## src/rtl/thcomp_peak_detect.sv

```systemverilog
// Threshold-compare / peak tracker: finds the first magnitude above a frozen threshold,
// follows the local maximum and writes a packed {detect, peak index} result word.
module thcomp_peak_detect #(
  parameter int MSB      = 15,
  parameter int PEAK_WIN = 8,
  parameter int TIMEOUT  = 4096
) (
  input  logic         clk,
  input  logic         rst,
  input  logic         start,
  input  logic         corr_valid,
  input  logic [MSB:0] corr_mag,
  input  logic [MSB:0] thcompregs_thcomp_reg_data_out1,
  output logic         thcomptop_thcompregs_we0,
  output logic [MSB:0] thcomptop_thcompregs_reg_data_in0,
  output logic [MSB:0] peak_mag,
  output logic         busy,
  output logic         done
);

  localparam int CW = MSB;
  localparam logic [CW-1:0] LAST_IDX = CW'(TIMEOUT - 1);

  typedef enum logic [1:0] {IDLE, SEARCH, TRACK, REPORT} state_t;

  state_t        state_q, state_d;
  logic [MSB:0]  th_q, th_d;
  logic [CW-1:0] cnt_q, cnt_d;
  logic [CW-1:0] run_q, run_d;
  logic [MSB:0]  pk_q, pk_d;
  logic [CW-1:0] pidx_q, pidx_d;
  logic [MSB:0]  res_q, res_d;
  logic [MSB:0]  pko_q, pko_d;
  logic          last, upd, close;

  always_comb begin
    state_d = state_q;
    th_d    = th_q;
    cnt_d   = cnt_q;
    run_d   = run_q;
    pk_d    = pk_q;
    pidx_d  = pidx_q;
    res_d   = res_q;
    pko_d   = pko_q;
    last    = (cnt_q == LAST_IDX);
    upd     = 1'b0;
    close   = 1'b0;
    case (state_q)
      IDLE: begin
        if (start) begin
          th_d    = thcompregs_thcomp_reg_data_out1;
          cnt_d   = '0;
          run_d   = '0;
          pk_d    = '0;
          pidx_d  = '0;
          state_d = SEARCH;
        end
      end
      SEARCH: begin
        if (corr_valid) begin
          if (corr_mag > th_q) begin
            pk_d   = corr_mag;
            pidx_d = cnt_q;
            run_d  = '0;
            // A crossing on the final allowed sample is still a detection.
            if (last) begin
              res_d   = {1'b1, cnt_q};
              pko_d   = corr_mag;
              state_d = REPORT;
            end else begin
              cnt_d   = cnt_q + 1'b1;
              state_d = TRACK;
            end
          end else if (last) begin
            res_d   = {1'b0, {CW{1'b1}}};
            pko_d   = '0;
            state_d = REPORT;
          end else begin
            cnt_d = cnt_q + 1'b1;
          end
        end
      end
      TRACK: begin
        if (corr_valid) begin
          upd = (corr_mag > pk_q);
          if (upd) begin
            pk_d   = corr_mag;
            pidx_d = cnt_q;
            run_d  = '0;
          end else begin
            run_d = run_q + 1'b1;
          end
          close = (!upd && (int'(run_q) + 1 >= PEAK_WIN - 1)) || last;
          if (close) begin
            res_d   = {1'b1, upd ? cnt_q : pidx_q};
            pko_d   = upd ? corr_mag : pk_q;
            state_d = REPORT;
          end else begin
            cnt_d = cnt_q + 1'b1;
          end
        end
      end
      REPORT: state_d = IDLE;
      default: state_d = IDLE;
    endcase
  end

  always_ff @(posedge clk) begin
    if (rst) begin
      state_q <= IDLE;
      th_q    <= '0;
      cnt_q   <= '0;
      run_q   <= '0;
      pk_q    <= '0;
      pidx_q  <= '0;
      res_q   <= '0;
      pko_q   <= '0;
    end else begin
      state_q <= state_d;
      th_q    <= th_d;
      cnt_q   <= cnt_d;
      run_q   <= run_d;
      pk_q    <= pk_d;
      pidx_q  <= pidx_d;
      res_q   <= res_d;
      pko_q   <= pko_d;
    end
  end

  assign thcomptop_thcompregs_we0          = (state_q == REPORT);
  assign done                              = (state_q == REPORT);
  assign busy                              = (state_q != IDLE);
  assign thcomptop_thcompregs_reg_data_in0 = res_q;
  assign peak_mag                          = pko_q;

endmodule

```

## config.mk

```make
export PLATFORM = ihp-sg13g2
export DESIGN_NAME = thcomp_peak_detect
export DESIGN_NICKNAME = d
export VERILOG_FILES = /design/src/rtl/thcomp_peak_detect.sv
export SDC_FILE = /design/constraint.sdc
export NUM_CORES = 1
export LEC_CHECK = 0
export BUFFER_PORTS_ARGS = -buffer_cell sg13g2_buf_2
export CAP_MARGIN = 20
export CORE_UTILIZATION = 50
export DETAILED_ROUTE_END_ITERATION = 12
export PLACE_DENSITY_LB_ADDON = 0.12
export SYNTH_ARGS = -nofsm -noshare
export SYNTH_HDL_FRONTEND = slang
export SYNTH_SLANG_ARGS = --single-unit
export TNS_END_PERCENT = 30
```

## constraint.sdc

```tcl
create_clock -name clk -period 5.65 [get_ports clk]
set_clock_uncertainty 0.15 [all_clocks]
set_input_delay 1.13 -clock clk [delete_from_list [all_inputs] [get_ports clk]]
set_output_delay 1.13 -clock clk [all_outputs]
set_load 0.05 [all_outputs]
```

==> impl_metrics.ini, run 1 <==
[cts]
cts_tree = done
insertion_delay_to_the_later_sink_of_the_worst_skew_pair_ns = 0.30
clk_pin_slew_worst_paths_ns = 0.03
holdBufCountCts = 0
cts.sink_count = 111
clock_tree.root_cell = buf_8
cts_buffer_depth = 2
post-cts-setup-buffers = 0
cts_buffers = 17
number_of_cells_upsized_or_downsized_after_cts = 0
cts.htree.levels = 4

[die]
design.portCount = 71
fp.coreArea_um2 = 25830
fp.dieArea_um2 = 39250
floorplan.initialDensity = 0.5150
fp.dieH_um = 198.1
floorplan.die.width_um = 198.1
well_tap_count = 0
core.rowCount = 42

[min_path]
hold_path_class = reg2reg

[detailed_routing]
vias = 6549
drt_pre_antenna_iters = 4
detailedRoute.firstIterationViolations = 448
maxUsedRoutingLayer = Metal5
drt_wl_total_um = 25180
wl_per_cell_um = 23.12
drt-vias-per-instance = 6.014
ant_nets = 0
drc = 0
wl_metal2_um = 11970
wl_metal4_um = 466
route.metal3.wl_um = 12720

[sta]
layout_worst_path_cycle_share = 0.5905
timing_worst_slew_pin_value_ns = 0.5082
slew_headroom = 0.7973
timing.final.crit_period_ns = 3.336
fin_ws_ns = 2.314
rsz0062_at_grt = no
setup_viol = 0
final_hold_viol_count = 0
final-max-slew-violation-count = 0
clock.fmax_mhz = 299.8
pins_over_their_fanout_limit = 1
accumulated_negative_setup_slack_ns = 0

[global_route]
grtUsageTotal = 0.08765
number_of_antenna_violations_at_the_first_check_in_global_routing = 0
first_pass_grt_wire_length_um = 41130
grt_overflow_total = 0
via_count_of_the_first_global_routing_pass = 6822
grt_max_degree = 17

[logic_synthesis]
synth_top_cells_by_area = dfrbpq_1 41%, a21oi_1 7.2%, nand2_1 6.7%
yosysTopAreaCellShare = 0.4087
netlist.top_cell.by_area = dfrbpq_1
synth-warning-count = 1
avgSynthCellArea_um2 = 14.65
ys_ff_latch = 111
yosys.cell_types.count = 37
synth_seq_area_share = 0.4087
synthesis.instances = 908
synth.cell_area_um2 = 13300

[finish]
post_route_cells_drive_above_1_share = 0.09550
final_core_util = 0.5740
layout-area-overhead-vs-synth_pct = 11.46
design.final.nets = 1126
layout_common_cells = 122 x nand2_1, 111 x dfrbpq_1, 111 x tiehi
layout_commonest_cell = nand2_1
antenna_cells = 0

[power]
power.share.combinational = 0.110
design_power_total_uw = 2004
vdd_ir_drop_max_mv = 3.264
seq_power_share = 0.566
power.net_switching_uw = 391.6
power_density_nw_per_um2 = 135.1
clock_power_share = 0.324
p_int_uw = 1611
power_switching_share = 0.1954
p_leak_uw = 0.7448

[job]
drv.max_cap_violation_count = 0

[place]
pre_cts_ws_ns = 2.043
port_buffers = 70
gp_congestion = 0.5177
dp.final_hpwl_um = 19760

[run_status]
violations = max-fanout violations
run_status = finished, violations left

[setup_path]
critical_path.max_fanout = 8
crit_path_start_kind = input port
crit_required_ns = 5.66
worst_path_class_setup = in2reg
endpoint_kind = flop
crit_arrival_ns = 3.35
==> routing by layer <==
layer   up-vias  track usage
Metal2     2964       0.1936
Metal5        -            0
Metal1     3508            -
Metal4        2    0.0004512
Metal3       75       0.1592
==> flip-flops by register name (all words and copies together) (netlist names) <==
name / cells
th_q: 16
thcomptop_thcompregs_reg_data_in0: 16
pk_q: 16
state_q: 2
pidx_q: 15
run_q: 15
peak_mag: 16
cnt_q: 15
==> logic make-up after synthesis <==
group	Yosys count	synth area share
AOI/OAI and AO/OA	290	0.2297
muxes	2	0.002864
buffers and inverters	170	0.1240
other	1	0.0005455
and+or+nand+nor	318	0.2167
xor gates and xnor gates	16	0.01746
DFF	111	0.4087
==> critical path, cell delays in order <==
cell	delay, ns
buf_2	0.06
buf_1	0.17
nor2b_1	0.16
a21oi_1	0.09
o21ai_1	0.08
nand4_1	0.15
o21ai_1	0.44
and2_1	0.29
buf_1	0.15
buf_1	0.17
buf_1	0.20
a221oi_1	0.13
a221oi_1	0.14
==> cell usage after synthesis <==
master    instances
dfrbpq_1        111
xor2_1            4
tiehi             1
xnor2_1          12
buf_8            16
and4_1           15
and2_1           13
nand2b_2          1
inv_1            69
a22oi_1          36
nor2b_2           2
buf_2            24
a221oi_1         52
o21ai_1          76
nor4_2            6
buf_4            22
nand4_1          12
or4_1             4
a21oi_1         106
a21o_1           17
or3_1             2
nand3_1          16
or2_1             3
nand2_1         122
mux2_1            1
inv_2             1
a21oi_2           3
mux2_2            1
buf_1            36
nand2b_1         28
nor2_1           25
nor3_2            3
nor4_1            8
nor3_1           26
and3_1            2
buf_16            2
nor2b_1          30
==> worst paths after layout <==
check / start / endpoint / slack (ns) / cells past startpoint
max: corr_mag[6] / pk_q[5]$_SDFFE_PP0P_ / 2.31 / 13
min reg2reg: thcomptop_thcompregs_reg_data_in0[4]$_SDFFE_PP0P_ / thcomptop_thcompregs_reg_data_in0[4]$_SDFFE_PP0P_ / 0.14 / 2
min: thcomptop_thcompregs_reg_data_in0[4]$_SDFFE_PP0P_ / thcomptop_thcompregs_reg_data_in0[4]$_SDFFE_PP0P_ / 0.14 / 2
max reg2reg: pk_q[6]$_SDFFE_PP0P_ / pk_q[5]$_SDFFE_PP0P_ / 2.99 / 11
==> metrics by stage <==
step	cells	hold slack (ns)	instance area [µm²]
2_1_floorplan	1018	0.1333	14100
3_3_place_gp	1071	0.1311	14070
3_5_place_dp	1071	0.1331	14070
4_1_cts	1089	0.1426	14830
5_1_grt	1089	0.1512	14830
6_report	1089	0.1377	14830
==> power by group through the flow <==
stage	Clock [µW]	Combinational, µW	Sequential (µW)
final	648	221	1130
after global routing	686	246	1140
after CTS	660	217	1130
after detailed placement	0	217	1140
after global placement	0	216	1140
after floorplan	0	189	1140
==> cell type report <==
cell class                      count  area (µm²)
Fill cell                        1470       11000
Multi-Input combinational cell    626        6211
Sequential cell                   111        5438
Timing Repair Buffer              153        1237
Tie cell                          111       805.6
Clock buffer                       17       749.3
Inverter                           70       382.8
Clock inverter                      1       5.443
No activity file was read; power rests on OpenSTA's default activity.
==> run 2, diff against run 1 <==
clock period = 2.7 ns   (was 5.65 ns; I/O delays follow)
==> impl_metrics.ini, run 2 (synthesis results as in run 1) <==
[run_status]
violations = max-fanout violations
run_status = finished, violations left

[sta]
slew_headroom = 0.8525
fin_ws_ns = 0.3900
setup_viol = 0
pins_over_their_fanout_limit = 1
layout_worst_path_cycle_share = 0.8555
timing.final.crit_period_ns = 2.310
clock.fmax_mhz = 432.9
final_hold_slack_ns = 0.1396
final-max-slew-violation-count = 0
rsz0062_at_grt = no
accumulated_negative_setup_slack_ns = 0
timing_worst_slew_pin_value_ns = 0.3698
final_hold_viol_count = 0

[cts]
cts.htree.levels = 4
insertion_delay_to_the_later_sink_of_the_worst_skew_pair_ns = 0.30
number_of_cells_upsized_or_downsized_after_cts = 0
cts_buffer_depth = 2
clk_pin_slew_worst_paths_ns = 0.03
clock_tree.root_cell = buf_8
cts_buffers = 17
cts.sink_count = 111
post-cts-setup-buffers = 0
cts_tree = done
holdBufCountCts = 0

[detailed_routing]
wl_metal4_um = 541
drc = 0
ant_nets = 0
wl_metal2_um = 11880
drt_wl_total_um = 25010
drt_pre_antenna_iters = 4
route.metal3.wl_um = 12550
drt-vias-per-instance = 5.981
detailedRoute.firstIterationViolations = 330
wl_per_cell_um = 22.72
vias = 6585

[power]
design_power_total_uw = 4193
power_density_nw_per_um2 = 280.3
vdd_ir_drop_max_mv = 7.519
p_leak_uw = 0.7357

[die]
floorplan.initialDensity = 0.5150
fp.dieArea_um2 = 39250
core.rowCount = 42
fp.dieH_um = 198.1
floorplan.die.width_um = 198.1
design.portCount = 71
fp.coreArea_um2 = 25830
well_tap_count = 0

[setup_path]
worst_path_most_repeated_cell = buf_1
critical-path-max-stage-delay_ns = 0.31
worst-r2r-setup-slack_ns = 0.48
crit_arrival_ns = 2.34
critPathSlowestCell = o21ai_1
crit_required_ns = 2.73
worst_path_class_setup = in2reg
crit_buf_inv = 4
endpoint_kind = flop
critical_path.max_fanout = 8
cell_family_with_most_cp_delay = buffers and inverters
crit_chain = buf_2 -> nor2b_1 -> a221oi_1 -> o21ai_1 -> nand4_1 -> o21ai_1 -> buf_1 -> buf_1 -> buf_1 -> and4_1 -> nor3_1 -> a21oi_1
crit_path_start_kind = input port

[finish]
layout-area-overhead-vs-synth_pct = 12.45
post_route_cells_drive_above_1_share = 0.09991
layout_commonest_cell = nand2_1
layout.area.seq_um2 = 5438
final_core_util = 0.5792
antenna_cells = 0
filler_cell_count = 1482
area_occupied_by_multi_input_gates_um2 = 6211
design.final.nets = 1138
layout_common_cells = 122 x nand2_1, 111 x dfrbpq_1, 111 x tiehi

[min_path]
hold_path_class = reg2reg

[global_route]
number_of_antenna_violations_at_the_first_check_in_global_routing = 0
first_pass_grt_wire_length_um = 40910
grtUsageTotal = 0.08750
via_count_of_the_first_global_routing_pass = 6740
grt_max_degree = 17
grt_overflow_total = 0

[place]
dp.final_hpwl_um = 19790
port_buffers = 70
gp_congestion = 0.5232
pre_cts_ws_ns = 0.1019

[job]
drv.max_cap_violation_count = 0
-- run 2: worst register-to-register path, delay by kind of cell, from the launching register on --
kind / cells / stage delay (ns)
AO/OA/AOI/OAI: 3 / 0.55
XOR/XNOR: 1 / 0.12
buffers and inverters: 3 / 0.54
flip-flops: 1 / 0.25
AND/OR/NAND/NOR: 4 / 0.49
-- run 2: where the power goes --
part	switching, µW	internal, µW	total (µW)
clock	464	888	1350
combinational	298	168	466
sequential	52.8	2320	2370
total	814	3380	4190
-- run 2: area by class of cell --
class / instances / share of cell area
clock buffer: 17 / 0.05009
clock inverter: 1 / 0.0003638
inverter: 70 / 0.02559
multi-input combinational: 626 / 0.4151
sequential: 111 / 0.3635
tie: 111 / 0.05384
timing repair buffer: 165 / 0.09156
-- run 2: routing by layer --
metal	vias up	part of all wire	global-route usage
Metal5	-	0.0014	0
Metal2	2919	0.48	0.1941
Metal1	3530	-	-
Metal4	4	0.022	0.0004512
Metal3	132	0.50	0.1582
-- run 2: final timing paths --
kind	cells past startpoint	startpoint	end
setup / recovery	12	corr_mag[4]	thcomptop_thcompregs_reg_data_in0[10]$_SDFFE_PP0P_
hold / removal	2	thcomptop_thcompregs_reg_data_in0[4]$_SDFFE_PP0P_	thcomptop_thcompregs_reg_data_in0[4]$_SDFFE_PP0P_
setup reg to reg	11	pk_q[6]$_SDFFE_PP0P_	thcomptop_thcompregs_reg_data_in0[10]$_SDFFE_PP0P_
hold reg to reg	2	thcomptop_thcompregs_reg_data_in0[4]$_SDFFE_PP0P_	thcomptop_thcompregs_reg_data_in0[4]$_SDFFE_PP0P_
-- run 2: metrics by stage --
step	area, µm²	cells
3_3_place_gp	14210	1083
2_1_floorplan	14100	1018
6_report	14960	1101
5_1_grt	14960	1101
4_1_cts	14960	1101
3_5_place_dp	14210	1083
==> run 3, diff against run 2 <==
==> constraint.sdc (replaced) <==
create_clock -name clk -period 2.7 [get_ports clk]
set_clock_uncertainty 0.15 [all_clocks]
set_input_delay 0.405 -clock clk [delete_from_list [all_inputs] [get_ports clk]]
set_output_delay 0.405 -clock clk [all_outputs]
set_load 0.05 [all_outputs]
==> impl_metrics.ini, run 3 (synthesis results as in run 1) <==
[global_route]
first_pass_grt_wire_length_um = 40030
via_count_of_the_first_global_routing_pass = 6713
grtUsageTotal = 0.08603
number_of_antenna_violations_at_the_first_check_in_global_routing = 0
grt_max_degree = 17
grt_overflow_total = 0

[place]
gp_congestion = 0.5242
dp.final_hpwl_um = 19690
port_buffers = 70
placed_cells_incl_taps = 1080
pre_cts_ws_ns = 0.1566

[detailed_routing]
vias = 6582
detailedRoute.firstIterationViolations = 312
drt_pre_antenna_iters = 4
drc = 0
route.metal3.wl_um = 12550
wl_per_cell_um = 22.71
drt-vias-per-instance = 5.995
wl_metal4_um = 514
ant_nets = 0
wl_metal2_um = 11850
drt_wl_total_um = 24940

[run_status]
run_status = finished, violations left
violations = max-fanout violations

[cts]
holdBufCountCts = 0
clock_tree.root_cell = buf_8
cts_buffers = 17
post-cts-setup-buffers = 0
cts.htree.levels = 4
clk_pin_slew_worst_paths_ns = 0.03
number_of_cells_upsized_or_downsized_after_cts = 0
cts_buffer_depth = 2
cts.sink_count = 111
cts_tree = done
insertion_delay_to_the_later_sink_of_the_worst_skew_pair_ns = 0.31

[setup_path]
crit_required_ns = 2.73
crit_arrival_ns = 2.39
crit_path_start_kind = flop
worst_path_most_repeated_cell = buf_1
endpoint_kind = flop
critPathSlowestCell = o21ai_1
critical-path-max-stage-delay_ns = 0.27
worst_path_class_setup = reg2reg
crit_chain = xnor2_1 -> nand3_1 -> o21ai_1 -> nand4_1 -> o21ai_1 -> buf_1 -> buf_2 -> buf_1 -> buf_1 -> and4_1 -> nor3_1 -> a21oi_1
critical_path.max_fanout = 8
rr_startpoint = pk_q[6]$_SDFFE_PP0P_
worstSetupStartpoint = pk_q[6]$_SDFFE_PP0P_

[min_path]
worst_hold_startpoint = thcompregs_thcomp_reg_data_out1[1]
hold_path_class = in2reg

[sta]
final-max-slew-violation-count = 0
clock.fmax_mhz = 424.5
pins_over_their_fanout_limit = 1
layout_worst_path_cycle_share = 0.8725
accumulated_negative_setup_slack_ns = 0
slew_headroom = 0.8438
fin_ws_ns = 0.3442
rsz0062_at_grt = no
final_hold_viol_count = 0
timing.final.crit_period_ns = 2.356
timing_worst_slew_pin_value_ns = 0.3917
setup_viol = 0

[power]
power_density_nw_per_um2 = 281.5
design_power_total_uw = 4200
vdd_ir_drop_max_mv = 7.830
p_leak_uw = 0.7376

[die]
well_tap_count = 0
design.portCount = 71
fp.dieH_um = 198.1
core.rowCount = 42
fp.dieArea_um2 = 39250
fp.coreArea_um2 = 25830
floorplan.die.width_um = 198.1
floorplan.initialDensity = 0.5150

[finish]
final_core_util = 0.5777
layout-area-overhead-vs-synth_pct = 12.16
finish.cell_count_without_fillers = 1098
antenna_cells = 0
layout_common_cells = 122 x nand2_1, 111 x dfrbpq_1, 111 x tiehi
design.final.nets = 1135
layout_commonest_cell = nand2_1
post_route_cells_drive_above_1_share = 0.09927
filler_cell_count = 1479

[job]
drv.max_cap_violation_count = 0
run 3: changes by cell type in the layout (fill, tap and decap cells not counted), sizes merged:
cell and delta:
buf -3
run 3: worst max-delay path, delay by kind of cell, from the launching register on:
family | cells | cell delay, ns
XOR/XNOR | 1 | 0.13
flip-flops | 1 | 0.24
buffers and inverters | 4 | 0.66
AO/OA/AOI/OAI | 3 | 0.52
AND/OR/NAND/NOR | 4 | 0.54
run 3: power breakdown:
group	internal [µW]	switching (µW)
Combinational	169	296
Sequential	2320	52.4
Clock	889	471
Total	3380	820
run 3: per-layer routing:
layer / vias up / track usage / share of wire
Metal5: - / 0 / 0.00088
Metal4: 4 / 0 / 0.021
Metal3: 104 / 0.1553 / 0.50
Metal2: 2946 / 0.1917 / 0.48
Metal1: 3528 / - / -
run 3: final timing paths:
check                                                      end  slack, ns  cells past startpoint
max          thcomptop_thcompregs_reg_data_in0[9]$_SDFFE_PP0P_       0.34                     12
min                                       th_q[1]$_SDFFE_PP0P_       0.13                      3
max reg2reg  thcomptop_thcompregs_reg_data_in0[9]$_SDFFE_PP0P_       0.34                     12
min reg2reg  thcomptop_thcompregs_reg_data_in0[8]$_SDFFE_PP0P_       0.14                      2
run 3: through the flow:
| step | area [µm²] | hold WS (ns) |
|---|---|---|
| 6_report | 14920 | 0.1293 |
| 5_1_grt | 14920 | 0.1129 |
| 4_1_cts | 14920 | 0.1074 |
| 3_5_place_dp | 14170 | 0.1314 |
| 3_3_place_gp | 14170 | 0.1314 |
| 2_1_floorplan | 14100 | 0.1333 |
run 3: layout make-up:
class / instances / area (µm²) / share of cell area
Inverter: 70 / 382.8 / 0.02565
Sequential cell: 111 / 5438 / 0.3644
Clock buffer: 17 / 749.3 / 0.05021
Timing Repair Buffer: 162 / 1332 / 0.08924
Clock inverter: 1 / 5.443 / 0.0003647
Tie cell: 111 / 805.6 / 0.05398
Multi-Input combinational cell: 626 / 6211 / 0.4162
